**src/rtl/layer_scheduler.sv**
```systemverilog
// Convolution-layer sequencer: clears accumulators, issues one compute pass per input channel,
// then hands each output group to the ppu. Optional watchdog enabled by SCHED_WATCHDOG_EN.
module layer_scheduler #(
   parameter int unsigned BANK_COUNT      = 32,
   parameter int unsigned TILE_SIZE       = 128,
   parameter int unsigned CH_W            = 10,
   parameter int unsigned GRP_W           = 8,
   parameter int unsigned WATCHDOG_CYCLES = 65535,
   localparam int unsigned CLR_W          = $clog2(TILE_SIZE)
) (
   input  logic             clk,
   input  logic             reset,
   input  logic             start,
   input  logic [CH_W-1:0]  num_in_channels,
   input  logic [GRP_W-1:0] num_out_groups,
   input  logic [1:0]       bitwidth,
   input  logic [2:0]       kernel_size,
   output logic [1:0]       cfg_bitwidth,
   output logic [2:0]       cfg_kernel_size,
   output logic             clear_enable,
   output logic [CLR_W-1:0] clear_entry,
   output logic             compute_start,
   output logic [CH_W-1:0]  compute_channel,
   input  logic             compute_done,
   output logic             channel_group_done,
   input  logic             ppu_cycle_done,
   output logic [GRP_W-1:0] group_index,
   output logic             busy,
   output logic             done,
   output logic             timeout
);

   localparam logic [2:0] S_IDLE         = 3'd0;
   localparam logic [2:0] S_CLEAR        = 3'd1;
   localparam logic [2:0] S_ISSUE        = 3'd2;
   localparam logic [2:0] S_WAIT_COMPUTE = 3'd3;
   localparam logic [2:0] S_DRAIN        = 3'd4;
   localparam logic [2:0] S_WAIT_PPU     = 3'd5;
   localparam logic [2:0] S_FINISH       = 3'd6;

   // Every bank is cleared in parallel, so the bank count only needs to be legal here.
   if (BANK_COUNT == 0 || TILE_SIZE < 2 || WATCHDOG_CYCLES == 0) begin : g_bad_params
      $error("layer_scheduler: illegal parameter value");
   end

   logic [2:0]       r_state;
   logic [CLR_W-1:0] r_clr;
   logic [CH_W-1:0]  r_chan;
   logic [GRP_W-1:0] r_grp;
   logic [CH_W-1:0]  r_num_in;
   logic [GRP_W-1:0] r_num_grp;

   logic [2:0]       w_state_nxt;
   logic [CLR_W-1:0] w_clr_nxt;
   logic [CH_W-1:0]  w_chan_nxt;
   logic [GRP_W-1:0] w_grp_nxt;
   logic             w_latch;
   logic             w_wd_fire;

`ifdef SCHED_WATCHDOG_EN
   localparam int unsigned WD_W = $clog2(WATCHDOG_CYCLES + 1);
   logic [WD_W-1:0] r_wd;
   logic            w_wd_last;

   assign w_wd_last = (r_wd == WD_W'(WATCHDOG_CYCLES - 1));
`else
   logic w_wd_last;

   assign w_wd_last = 1'b0;
`endif

   // Next-state and counter update logic.
   always_comb begin
      w_state_nxt = r_state;
      w_clr_nxt   = r_clr;
      w_chan_nxt  = r_chan;
      w_grp_nxt   = r_grp;
      w_latch     = 1'b0;
      w_wd_fire   = 1'b0;
      case (r_state)
         S_IDLE: begin
            if (start) begin
               w_latch    = 1'b1;
               w_clr_nxt  = '0;
               w_chan_nxt = '0;
               w_grp_nxt  = '0;
               if (num_in_channels == '0 || num_out_groups == '0) w_state_nxt = S_FINISH;
               else                                               w_state_nxt = S_CLEAR;
            end
         end
         S_CLEAR: begin
            if (r_clr == CLR_W'(TILE_SIZE - 1)) begin
               w_clr_nxt   = '0;
               w_state_nxt = S_ISSUE;
            end else begin
               w_clr_nxt = r_clr + CLR_W'(1);
            end
         end
         S_ISSUE: w_state_nxt = S_WAIT_COMPUTE;
         S_WAIT_COMPUTE: begin
            if (compute_done) begin
               if (r_chan == r_num_in - CH_W'(1)) begin
                  w_chan_nxt  = '0;
                  w_state_nxt = S_DRAIN;
               end else begin
                  w_chan_nxt  = r_chan + CH_W'(1);
                  w_state_nxt = S_ISSUE;
               end
            end else if (w_wd_last) begin
               w_wd_fire   = 1'b1;
               w_state_nxt = S_IDLE;
            end
         end
         S_DRAIN: w_state_nxt = S_WAIT_PPU;
         S_WAIT_PPU: begin
            if (ppu_cycle_done) begin
               if (r_grp == r_num_grp - GRP_W'(1)) begin
                  w_state_nxt = S_FINISH;
               end else begin
                  w_grp_nxt   = r_grp + GRP_W'(1);
                  w_state_nxt = S_CLEAR;
               end
            end else if (w_wd_last) begin
               w_wd_fire   = 1'b1;
               w_state_nxt = S_IDLE;
            end
         end
         S_FINISH: w_state_nxt = S_IDLE;
         default:  w_state_nxt = S_IDLE;
      endcase
   end

   // State, counters and latched layer configuration.
   always_ff @(posedge clk) begin
      if (reset) begin
         r_state         <= S_IDLE;
         r_clr           <= '0;
         r_chan          <= '0;
         r_grp           <= '0;
         r_num_in        <= '0;
         r_num_grp       <= '0;
         cfg_bitwidth    <= '0;
         cfg_kernel_size <= '0;
      end else begin
         r_state <= w_state_nxt;
         r_clr   <= w_clr_nxt;
         r_chan  <= w_chan_nxt;
         r_grp   <= w_grp_nxt;
         if (w_latch) begin
            r_num_in        <= num_in_channels;
            r_num_grp       <= num_out_groups;
            cfg_bitwidth    <= bitwidth;
            cfg_kernel_size <= kernel_size;
         end
      end
   end

   // Registered output decode of the current state.
   always_ff @(posedge clk) begin
      if (reset) begin
         clear_enable       <= 1'b0;
         clear_entry        <= '0;
         compute_start      <= 1'b0;
         compute_channel    <= '0;
         channel_group_done <= 1'b0;
         group_index        <= '0;
         busy               <= 1'b0;
         done               <= 1'b0;
      end else begin
         clear_enable       <= (r_state == S_CLEAR);
         clear_entry        <= r_clr;
         compute_start      <= (r_state == S_ISSUE);
         compute_channel    <= r_chan;
         channel_group_done <= (r_state == S_DRAIN);
         group_index        <= r_grp;
         busy               <= (r_state != S_IDLE);
         done               <= (r_state == S_FINISH);
      end
   end

`ifdef SCHED_WATCHDOG_EN
   // Wait-state watchdog; restarts whenever a wait state is entered.
   always_ff @(posedge clk) begin
      if (reset) begin
         r_wd    <= '0;
         timeout <= 1'b0;
      end else begin
         if (r_state == S_ISSUE || r_state == S_DRAIN) r_wd <= '0;
         else if (r_state == S_WAIT_COMPUTE || r_state == S_WAIT_PPU) r_wd <= r_wd + WD_W'(1);
         if (w_wd_fire) timeout <= 1'b1;
      end
   end
`else
   logic w_unused_wd;

   assign w_unused_wd = w_wd_fire;
   assign timeout     = 1'b0;
`endif

endmodule

```
**config.mk**
```make
export PLATFORM = asap7
export DESIGN_NAME = layer_scheduler
export DESIGN_NICKNAME = d
export VERILOG_FILES = /design/src/rtl/layer_scheduler.sv
export SDC_FILE = /design/constraint.sdc
export NUM_CORES = 1
export LEC_CHECK = 0
export BUFFER_PORTS_ARGS = -buffer_cell BUFx2_ASAP7_75t_R
export CAP_MARGIN = 30
export CORE_UTILIZATION = 29
export CORNER = WC
export DETAILED_ROUTE_END_ITERATION = 8
export HOLD_SLACK_MARGIN = 12.0
export PLACE_DENSITY_LB_ADDON = 0.3
export SLEW_MARGIN = 0
export SYNTH_ARGS = -nofsm -noshare
export SYNTH_HDL_FRONTEND = slang
export SYNTH_SLANG_ARGS = --single-unit
```
**constraint.sdc**
```tcl
# times in ps, capacitances in fF
create_clock -name clk -period 690 [get_ports clk]
set_input_delay 34.5 -clock clk [delete_from_list [all_inputs] [get_ports clk]]
set_output_delay 34.5 -clock clk [all_outputs]
set_load 2 [all_outputs]
```
==> out/summary.txt, run 1 <==
Sequential area share after synthesis - 37.23%
Cell count of the worst reg-to-reg path - 6
Final Hold Viols - 0
CP Capture Type - register
DRC Markers - 0
Rows - 54
Clock transition at path regs - 42 ps
Root Driver - BUFx4
Final setup viols - 0
Hold Path Cell Cnt - 2
Max Cap Violations - 0
Ys async rst share - 0%
# Post-CTS Setup Buffers - 0
Grt ovf - 0
Cts hold-fix bufs - 46
Die ar. - 281.9 um^2
TritonCTS Sinks - 81
Core Area - 214.9 um^2
Fin util - 33.47%
Worst-path maximum fanout - 11
Initial Util - 29.51%
Worst slew pin tran - 208.3 ps
Placed cell area - 66.37 um^2
Routed WL - 1198 um
Synthesized area per cell - 0.1254 um^2
Drt first pass iters - 4
Fillers - 1015
Setup CP Type - register to register
Max Slew Vio Count - 0
Die Width - 16.79 um
H-tree depth - 3
Io pins - 64
Worst skew pair latency - 96 ps
Fmax achieved - 1.803 GHz
TritonCTS clock tree - built
Drt initial violations - 122
Area Growth Syn to Fin - 13.40%
DP HPWL - 888.3 um
Hold Crit Class - input pin to register
Fin Hold WS - 16.94 ps
Buf+Inv Stages, Crit Path - 0
Diode count - 0
Share of cells above drive strength 1 - 39.65%
RD Place Congestion - 0.5622
Vias/cell - 6.323
CP arrival - 645 ps
Slew headroom - 34.90%
Crit path depth - 6
Place WS - 148.6 ps
ANT nets after route - 0
Worst vdd ir - 0.001403 V
Setup TNS - 0 ps
Via count - 4287
First-pass GRT wire length - 1970 um
Crit-path slowest cell - DFFHQNx1
Crit path top cell by count - AO32x1
Most common cell after layout, fill and taps aside - BUFx2
Total Routing Usage GR - 5.342%
Clock Tree Buf Depth - 2
Leak - 851.9 nW
Post-route clock skew - 6.920 ps
I/O Buffers - 62
Yosys reg bits - 81
YS warnings - 1
Worst setup margin - 135.2 ps
Final instance area - 71.94 um^2
P per Cell Area - 5584 nW/um^2
Clock buffer count from CTS - 9
Critical-path cell list - XOR2x2, OR5x1, AO32x1, OR4x1, AND2x2, AO32x1
Shortest period the worst path allows - 554.8 ps
Crit path launch type - register
Top FF cell, synth - DFFHQNx1
Vias in the first global route - 4102
Post-layout net count - 593
Largest net degree at the start of global routing - 43
Commonest non-fill, non-tap cells in the layout - BUFx2 (111), DFFHQNx1 (81), INVx1 (65), NAND2x1 (37), NOR2x1 (34)
Synth Instances - 506
Die height - 16.79 um
Syn Nets - 534
Drt wl/cell - 1.767 um
Crit share post-route - 80.40%
Yosys cell types - 33
RSZ-0062 raised after global routing - false
Worst Path Required - 780 ps
CTS resizes - 0
Mapped Area - 63.44 um^2
Crit-path leading delay family - simple AND/OR/NAND/NOR gates
Status - completed
CP peak stage delay - 120 ps
==> flip-flops by register name, indices dropped and copies added, names as in the netlist <==
register and cells:
compute_start 1, r_clr 7, channel_group_done 1, cfg_kernel_size 3, r_num_grp 8, r_chan 10, busy 1, compute_channel 10
done 1, group_index 8, r_num_in 10, clear_enable 1, r_state 3, cfg_bitwidth 2, clear_entry 7, r_grp 8
==> area by class of cell <==
cell class              count  area (um^2)  share of cell area [%]
flip-flops and latches     81        23.62                   32.83
inverters                  66        2.901                   4.033
tie cells                   1      0.04374                 0.06080
repair buffers            112        8.179                   11.37
clock inverters             5       0.7436                   1.034
multi-input cells         294        31.83                   44.24
clock buffers              11        1.473                   2.047
well taps                 108        3.149                   4.378
==> Yosys cell counts, drive strengths merged, types with 3 or more instances <==
cell type / n / area [um^2]
NAND2: 37 / 3.237
OAI21: 7 / 0.8165
OR4: 19 / 1.939
BUF: 64 / 5.059
AOI21: 10 / 1.166
AO32: 11 / 1.283
AND2: 17 / 1.487
AND3: 22 / 1.925
NAND3: 7 / 1.123
OR3: 12 / 1.050
AND4: 8 / 0.8602
OA211: 28 / 3.266
INV: 66 / 2.887
NOR2: 34 / 2.974
AO221: 4 / 0.5832
OA21: 19 / 1.939
XOR2: 7 / 1.123
XNOR2: 20 / 3.208
AO21: 18 / 1.575
OR5: 3 / 0.3499
DFFHQN: 81 / 23.62
==> per-layer routing <==
layer / vias to the layer above / GRT usage (%) / routed length [um]
M1: 1788 / - / -
M2: 2296 / 13.27 / 562
M3: 180 / 9.311 / 517
M4: 23 / 2.197 / 92
M5: 0 / 1.541 / 25
M6: 0 / 0 / 0
M7: - / 0 / 0
==> worst reg2reg max path, stage delays in order, from the launching register on <==
cell      delay [ps]
DFFHQNx1         120
XOR2x2            62
OR5x1             78
AO32x1            51
OR4x1            115
AND2x2            72
AO32x1            50
==> cell families (layout without fill, tap and decap cells) <==
family	count (synthesis)	count (layout)	synth area share, %
other cells	1	1	0.06895
xor+xnor	27	27	6.826
simple gates	164	164	24.84
compound gates	103	103	18.50
flops	81	81	37.23
buf+inv	130	194	12.53
==> through the flow <==
step                std cells  power, mW
finish                    678     0.4017
global route              678     0.4172
detailed placement        616     0.3248
CTS                       678     0.4031
global placement          616     0.3232
floorplan                 506     0.3160
==> final timing paths <==
| path | startpoint | endpoint | slack (ps) |
|---|---|---|---|
| min reg2reg | r_grp[4]$_SDFFE_PP0P_ | group_index[4]$_SDFF_PP0_ | 92 |
| max reg2reg | r_grp[2]$_SDFFE_PP0P_ | r_grp[5]$_SDFFE_PP0P_ | 135 |
| min | reset | group_index[6]$_SDFF_PP0_ | 17 |
| max | r_grp[2]$_SDFFE_PP0P_ | r_grp[5]$_SDFFE_PP0P_ | 135 |
==> power by group <==
group / total, mW / switching (mW) / internal (mW)
Combinational: 0.170 / 0.0814 / 0.0877
Sequential: 0.154 / 0.0191 / 0.135
Clock: 0.0775 / 0.0416 / 0.0358
Note: power is estimated with default switching activity, not from simulation.
==> run 2: changes to the inputs <==
--- a/config.mk
+++ b/config.mk
@@ -5,6 +5,7 @@
 export SDC_FILE = /design/constraint.sdc
 export NUM_CORES = 1
 export LEC_CHECK = 0
+export ABC_AREA = 1
 export BUFFER_PORTS_ARGS = -buffer_cell BUFx2_ASAP7_75t_R
 export CAP_MARGIN = 30
 export CORE_UTILIZATION = 29
==> constraint.sdc (replaced) <==
# times in ps, capacitances in fF
create_clock -name clk -period 544 [get_ports clk]
set_input_delay 27.2 -clock clk [delete_from_list [all_inputs] [get_ports clk]]
set_output_delay 27.2 -clock clk [all_outputs]
set_load 2 [all_outputs]
==> run 2 against run 1 <==
  * Global-route usage decreased by 0.11 points
  * Wire length increased by 4.8%
  * Worst hold slack better by 1.8 ps
  * Sequential share of layout area decreased by 3.9 points
  * Register-to-register slack got worse by 99 ps
  * Largest power group unchanged
==> out/summary.txt, run 2 <==
Status - completed
Core Area - 232.7 um^2 (+8.3%)
Root Driver - BUFx4
P_sw - 0.2925 mW (+110%)
First-pass GRT wire length - 2062 um (+4.7%)
Most instantiated cells after synthesis - INVx1 (94), DFFHQNx1 (81), NOR2x1 (60), NAND2x1 (44)
Area Growth Syn to Fin - 17.78%
Synth top area share - 34.09% (-3.1 points)
Leak - 961.2 nW (+13%)
DRC Markers - 0 (unchanged)
Io pins - 64 (unchanged)
Mapped Area - 69.28 um^2 (+9.2%)
Worst Path Required - 618 ps (-162 ps)
Clock power share - 13.4% (-5.9 points)
Post-route clock skew - 8.551 ps (+1.631 ps)
Die Width - 17.46 um (+4.0%)
ANT nets after route - 0 (unchanged)
Top FF cell, synth - DFFHQNx1
P per Cell Area - 8224 nW/um^2 (+47%)
Drt wl/cell - 1.586 um (-10%)
Power share of the combinational group - 55.4% (+13 points)
Worst vdd ir - 0.002016 V (+44%)
Yosys top cell by area - DFFHQNx1
CP Capture Type - register
Diode count - 0 (unchanged)
Worst slew pin tran - 203.4 ps (-4.969 ps)
Final Hold Viols - 0 (unchanged)
Via count - 4617 (+7.7%)
RSZ-0062 raised after global routing - false
Cell count of the worst reg-to-reg path - 10 (+4)
Total Routing Usage GR - 5.231% (-0.11 points)
Crit path launch type - register
DRT M2 WL - 571 um (+1.6%)
Cts hold-fix bufs - 54 (+17%)
Sequential area share after synthesis - 34.09% (-3.1 points)
Hold Path Cell Cnt - 4 (+2)
TritonCTS Sinks - 81 (unchanged)
M3 routed WL - 584 um (+13%)
Post-layout net count - 703 (+19%)
WL M4 - 69 um (-25%)
Die height - 17.46 um (+4.0%)
# Post-CTS Setup Buffers - 0 (unchanged)
Most frequent cell after synthesis - INVx1
Max Cap Violations - 0 (unchanged)
Setup CP Type - register to register
Max Slew Vio Count - 0 (unchanged)
Yosys cell types - 36 (+9.1%)
Vias/cell - 5.830 (-7.8%)
Initial Util - 29.77% (+0.26 points)
Drt initial violations - 50 (-59%)
Worst skew pair latency - 97 ps (about the same)
Clock Tree Buf Depth - 2 (unchanged)
Share of cells above drive strength 1 - 40.00% (+0.35 points)
Multi-input gate area - 38.39 um^2 (+21%)
Worst setup margin - 36.33 ps (-98.89 ps)
Slew headroom - 36.45% (+1.6 points)
Hold Crit Class - input pin to register
Drt first pass iters - 2 (-2)
Final setup viols - 0 (unchanged)
FF+latch area - 23.62 um^2 (unchanged)
RD Place Congestion - 0.5224 (-7.1%)
Commonest non-fill, non-tap cells in the layout - BUFx2 (133), INVx1 (92), DFFHQNx1 (81), NOR2x1 (60), NAND2x1 (44)
Fillers - 1112 (+9.6%)
Setup TNS - 0 ps (unchanged)
CP arrival - 582 ps (-63 ps)
Switching share of total power - 43.59% (+8.2 points)
CTS resizes - 0 (unchanged)
Yosys reg bits - 81 (unchanged)
Fin Hold WS - 18.74 ps (+1.803 ps)
Top cells by area, synth - DFFHQNx1 (34%), NOR2x1 (7.6%), INVx1 (5.9%), NAND2x1 (5.6%), OA21x2 (4.7%)
TritonCTS clock tree - built
Largest net degree at the start of global routing - 35 (-19%)
Grt ovf - 0 (unchanged)
Shortest period the worst path allows - 507.7 ps (-47.11 ps)
Vias in the first global route - 4456 (+8.6%)
H-tree depth - 3 (unchanged)
Design Power - 0.6711 mW (+67%)
Crit share post-route - 93.32% (+13 points)
Die ar. - 304.7 um^2 (+8.1%)
Part of the power in registers - 31.2% (-7.3 points)
Clock buffer count from CTS - 9 (unchanged)
Place WS - 35.93 ps (-112.7 ps)
Most common cell after layout, fill and taps aside - BUFx2
Clock transition at path regs - 38 ps (-4 ps)
Rows - 56 (+3.7%)
Fmax achieved - 1.970 GHz (+9.3%)
I/O Buffers - 62 (unchanged)
Routed WL - 1256 um (+4.8%)
Syn Nets - 593 (+11%)
Synthesized area per cell - 0.1226 um^2 (-2.2%)
Top flop regs - compute_channel: 10 flops, r_chan: 10 flops, r_num_in: 10 flops
YS warnings - 1 (unchanged)
Synth Instances - 565 (+12%)
Worst-path maximum fanout - 9 (-2)
DP HPWL - 980.4 um (+10%)
Ys async rst share - 0% (unchanged)
Internal cell power - 0.3776 mW (+46%)
-- run 2: cell types whose count changed after synthesis, sizes merged, moves of 14 or more --
cell / before / now
OR4: 19 / 4
OAI21: 7 / 26
XNOR2: 20 / 6
NAND2: 37 / 52
NOR2: 34 / 79
AOI21: 10 / 27
BUF: 64 / 36
INV: 66 / 98
OA211: 28 / 12
-- run 2: final timing paths --
| check | startpoint | endpoint | slack, ps |
|---|---|---|---|
| setup / recovery | r_num_grp[0]$_SDFFE_PP0P_ | r_grp[5]$_SDFFE_PP0P_ | 36 |
| hold / removal | num_out_groups[4] | r_num_grp[4]$_SDFFE_PP0P_ | 19 |
| setup reg to reg | r_num_grp[0]$_SDFFE_PP0P_ | r_grp[5]$_SDFFE_PP0P_ | 36 |
| hold reg to reg | r_chan[2]$_SDFFE_PP0P_ | compute_channel[2]$_SDFF_PP0_ | 82 |
-- run 2: power by group through the flow --
stage / registers (mW) / clock network (mW) / logic (mW)
floorplan: 0.211 / 0 / 0.336
global placement: 0.216 / 0 / 0.363
detailed placement: 0.216 / 0 / 0.366
CTS: 0.210 / 0.0925 / 0.375
global route: 0.212 / 0.0960 / 0.393
finish: 0.209 / 0.0898 / 0.372
-- run 2: metal layers --
metal / global-route usage [%] / vias to the layer above / share of wire [%]
M7: 0 / - / 0
M3: 9.945 / 133 / 46
M2: 12.42 / 2473 / 45
M5: 1.558 / 0 / 2.5
M4: 1.674 / 28 / 5.5
M6: 0 / 0 / 0
M1: - / 1983 / -
-- run 2: logic make-up after synthesis --
logic type | count (synthesis) | synth area share, %
other cells | 1 | 0.06313
simple gates | 209 | 31.94
compound gates | 124 | 19.74
buf+inv | 134 | 10.44
xor+xnor | 16 | 3.725
flops | 81 | 34.09
-- run 2: metrics by stage --
step / cell area [um^2] / std cells / util [%]
after global routing: 81.60 / 792 / 35.07
after global placement: 75.57 / 720 / 32.47
final: 81.60 / 792 / 35.07
after detailed placement: 75.57 / 720 / 32.47
after floorplan: 69.28 / 565 / -
after CTS: 81.46 / 790 / 35.01
-- run 2: final cells by class --
type | instances | share of cell area [%]
Tie cell | 1 | 0.05360
Tap cell | 112 | 4.002
Clock buffer | 12 | 1.662
Clock inverter | 4 | 0.7325
Sequential cell | 81 | 28.94
Inverter | 98 | 5.396
Timing Repair Buffer | 135 | 12.17
Multi-Input combinational cell | 349 | 47.04
-- run 2: worst max-delay path: stages (launching register included) --
cell      delay [ps]
DFFHQNx1         105
NAND2x2           64
NOR2x2            50
NAND2x1           29
OAI21x1           22
NAND2x1           29
NAND3x1           27
OAI21x1           30
AOI21x1           58
AND2x4            53
NOR2x2            14
==> run 3: changes to the inputs <==
--- a/config.mk
+++ b/config.mk
@@ -5,7 +5,6 @@
 export SDC_FILE = /design/constraint.sdc
 export NUM_CORES = 1
 export LEC_CHECK = 0
-export ABC_AREA = 1
 export BUFFER_PORTS_ARGS = -buffer_cell BUFx2_ASAP7_75t_R
 export CAP_MARGIN = 30
 export CORE_UTILIZATION = 29
==> run 3 against run 2 <==
  * Register-to-register slack worse by 20 ps
  * Worst hold slack better by 9.2 ps
  * Wire length down 5.1%
  * Utilization down 1.1 points
  * Cell count down 12%
  * Critical path depth down 3
  * Sequential power down 9%
  * Sequential share of layout area up 3.4 points
  * Via count down 6.0%
  * Power down 24%
  * Non-clock buffer count down 4
==> out/summary.txt, run 3 (synthesis gave the netlist of run 1 again) <==
Worst slew pin tran - 165.7 ps (-37.62 ps)
Fillers - 1016 (-8.6%)
Total Routing Usage GR - 5.259% (+0.027 points)
Clock transition at path regs - 42 ps (+4 ps)
Critical-path cell list - XOR2x2, OR5x1, AO32x1, OR4x1, BUFx2, AOI21x1, OA21x2
Fin Hold WS - 27.95 ps (+9.203 ps)
Initial Util - 29.51% (-0.26 points)
Buf+Inv Stages, Crit Path - 1 (+1)
Critical R2R Capture - r_grp[0]$_SDFFE_PP0P_
Hold Crit Class - input pin to register
Die Width - 16.79 um (-3.8%)
Grt ovf - 0 (unchanged)
Die ar. - 281.9 um^2 (-7.5%)
Share of cells above drive strength 1 - 41.77% (+1.8 points)
Clock Tree Buf Depth - 2 (unchanged)
Post-layout net count - 612 (-13%)
Leak - 874.7 nW (-9.0%)
Design Power - 0.5123 mW (-24%)
TritonCTS clock tree - built
Die height - 16.79 um (-3.8%)
Drt wl/cell - 1.710 um (+7.8%)
Hold Path Cell Cnt - 4 (unchanged)
Fin cells - 697 (-12%)
Worst setup margin - 16.19 ps (-20.15 ps)
Shortest period the worst path allows - 527.8 ps (+20.15 ps)
Rows - 54 (-3.6%)
DRC Markers - 0 (unchanged)
CP Capture Type - register
Worst-path maximum fanout - 8 (-1)
CP arrival - 602 ps (+20 ps)
Origin of the critical flop-to-flop path - r_num_grp[2]$_SDFFE_PP0P_
I/O Buffers - 62 (unchanged)
Slew headroom - 48.21% (+12 points)
Root Driver - BUFx4
Place WS - 14.71 ps (-21.22 ps)
Vias/cell - 6.227 (+6.8%)
TritonCTS Sinks - 81 (unchanged)
Routed WL - 1192 um (-5.1%)
Fmax achieved - 1.895 GHz (-3.8%)
Crit path launch type - register
Max Cap Violations - 0 (unchanged)
Worst Path Required - 618 ps (about the same)
RD Place Congestion - 0.5549 (+6.2%)
Setup CP Type - register to register
CP peak stage delay - 105 ps (about the same)
Min-delay src - bitwidth[1]
Worst vdd ir - 0.001742 V (-14%)
Area Growth Syn to Fin - 15.19%
RSZ-0062 raised after global routing - false
Io pins - 64 (unchanged)
Largest net degree at the start of global routing - 38 (+8.6%)
Final instance area - 73.08 um^2 (-10%)
Crit-path slowest cell - DFFHQNx1
First-pass GRT wire length - 1948 um (-5.5%)
Hold EP - cfg_bitwidth[1]$_SDFFE_PP0P_
Vias in the first global route - 4169 (-6.4%)
Setup slack, reg-to-reg - 16 ps (-20 ps)
Max Slew Vio Count - 0 (unchanged)
H-tree depth - 3 (unchanged)
Final setup viols - 0 (unchanged)
Worst skew pair latency - 95 ps (-2 ps)
Final Hold Viols - 0 (unchanged)
Via count - 4340 (-6.0%)
Placed insts - 632 (-12%)
Setup TNS - 0 ps (unchanged)
Status - completed
ANT nets after route - 0 (unchanged)
Clock buffer count from CTS - 9 (unchanged)
Crit path depth - 7 (-3)
Fin util - 34.00% (-1.1 points)
Drt first pass iters - 4 (+2)
Core Area - 214.9 um^2 (-7.6%)
Top flop regs - compute_channel: 10 flops, r_chan: 10 flops, r_num_in: 10 flops
Post-route clock skew - 8.169 ps (-0.3826 ps)
Most common cell after layout, fill and taps aside - BUFx2
Placed cell area - 67.55 um^2 (-11%)
P per Cell Area - 7011 nW/um^2 (-15%)
Crit share post-route - 97.02% (+3.7 points)
Drt initial violations - 95 (+90%)
Diode count - 0 (unchanged)
Commonest non-fill, non-tap cells in the layout - BUFx2 (130), DFFHQNx1 (81), INVx1 (65), NAND2x1 (37), NOR2x1 (34)
Crit-path leading delay family - simple AND/OR/NAND/NOR gates
DP HPWL - 898.4 um (-8.4%)
Cell count of the worst reg-to-reg path - 7 (-3)
run 3: layout make-up:
| class | count | area [um^2] | area share [%] |
|---|---|---|---|
| Tie cell | 1 | 0.04374 | 0.05986 |
| Tap cell | 108 | 3.149 | 4.310 |
| Clock inverter | 4 | 0.3937 | 0.5387 |
| Inverter | 66 | 2.901 | 3.970 |
| Multi-Input combinational cell | 294 | 31.84 | 43.58 |
| Timing Repair Buffer | 131 | 9.579 | 13.11 |
| Sequential cell | 81 | 23.62 | 32.32 |
| Clock buffer | 12 | 1.545 | 2.115 |
run 3: how the worst max path moves through the flow:
| stage | start | slack, ps | to |
|---|---|---|---|
| detailed placement | r_num_grp[2]$_SDFFE_PP0P_ | 15 | r_grp[0]$_SDFFE_PP0P_ |
| global placement | r_num_grp[2]$_SDFFE_PP0P_ | 23 | r_grp[2]$_SDFFE_PP0P_ |
| floorplan | r_num_in[1]$_SDFFE_PP0P_ | 40 | r_chan[7]$_SDFFE_PP0P_ |
| global route | r_num_grp[2]$_SDFFE_PP0P_ | 2 | r_grp[0]$_SDFFE_PP0P_ |
| finish | r_num_grp[2]$_SDFFE_PP0P_ | 16 | r_grp[0]$_SDFFE_PP0P_ |
| CTS | r_num_grp[2]$_SDFFE_PP0P_ | 10 | r_grp[0]$_SDFFE_PP0P_ |
run 3: power by group:
| part | internal, mW | switching, mW |
|---|---|---|
| sequential | 0.172 | 0.0184 |
| combinational | 0.116 | 0.110 |
| clock | 0.0454 | 0.0505 |
run 3: worst min-delay path, stage by stage:
cell and delay [ps]:
BUFx2 23, BUFx2 26, BUFx2 26, OA211x2 46
run 3: what timing repair did:
action / in CTS / in global routing
resized for setup: 0 / 1
setup buffers: 0 / 0
endpoints found under the hold margin: 30 / 0
hold buffers: 49 / 0
setup endpoints to repair: 0 / 2
run 3: per-layer routing:
layer,routed length [um],track usage [%],vias up,share of wire (%)
M5,25,1.397,0,2.1
M2,547,12.79,2300,46
M6,0,0,0,0
M3,521,9.535,193,44
M7,0,0,-,0
M4,97,2.086,21,8.1
M1,-,-,1826,-
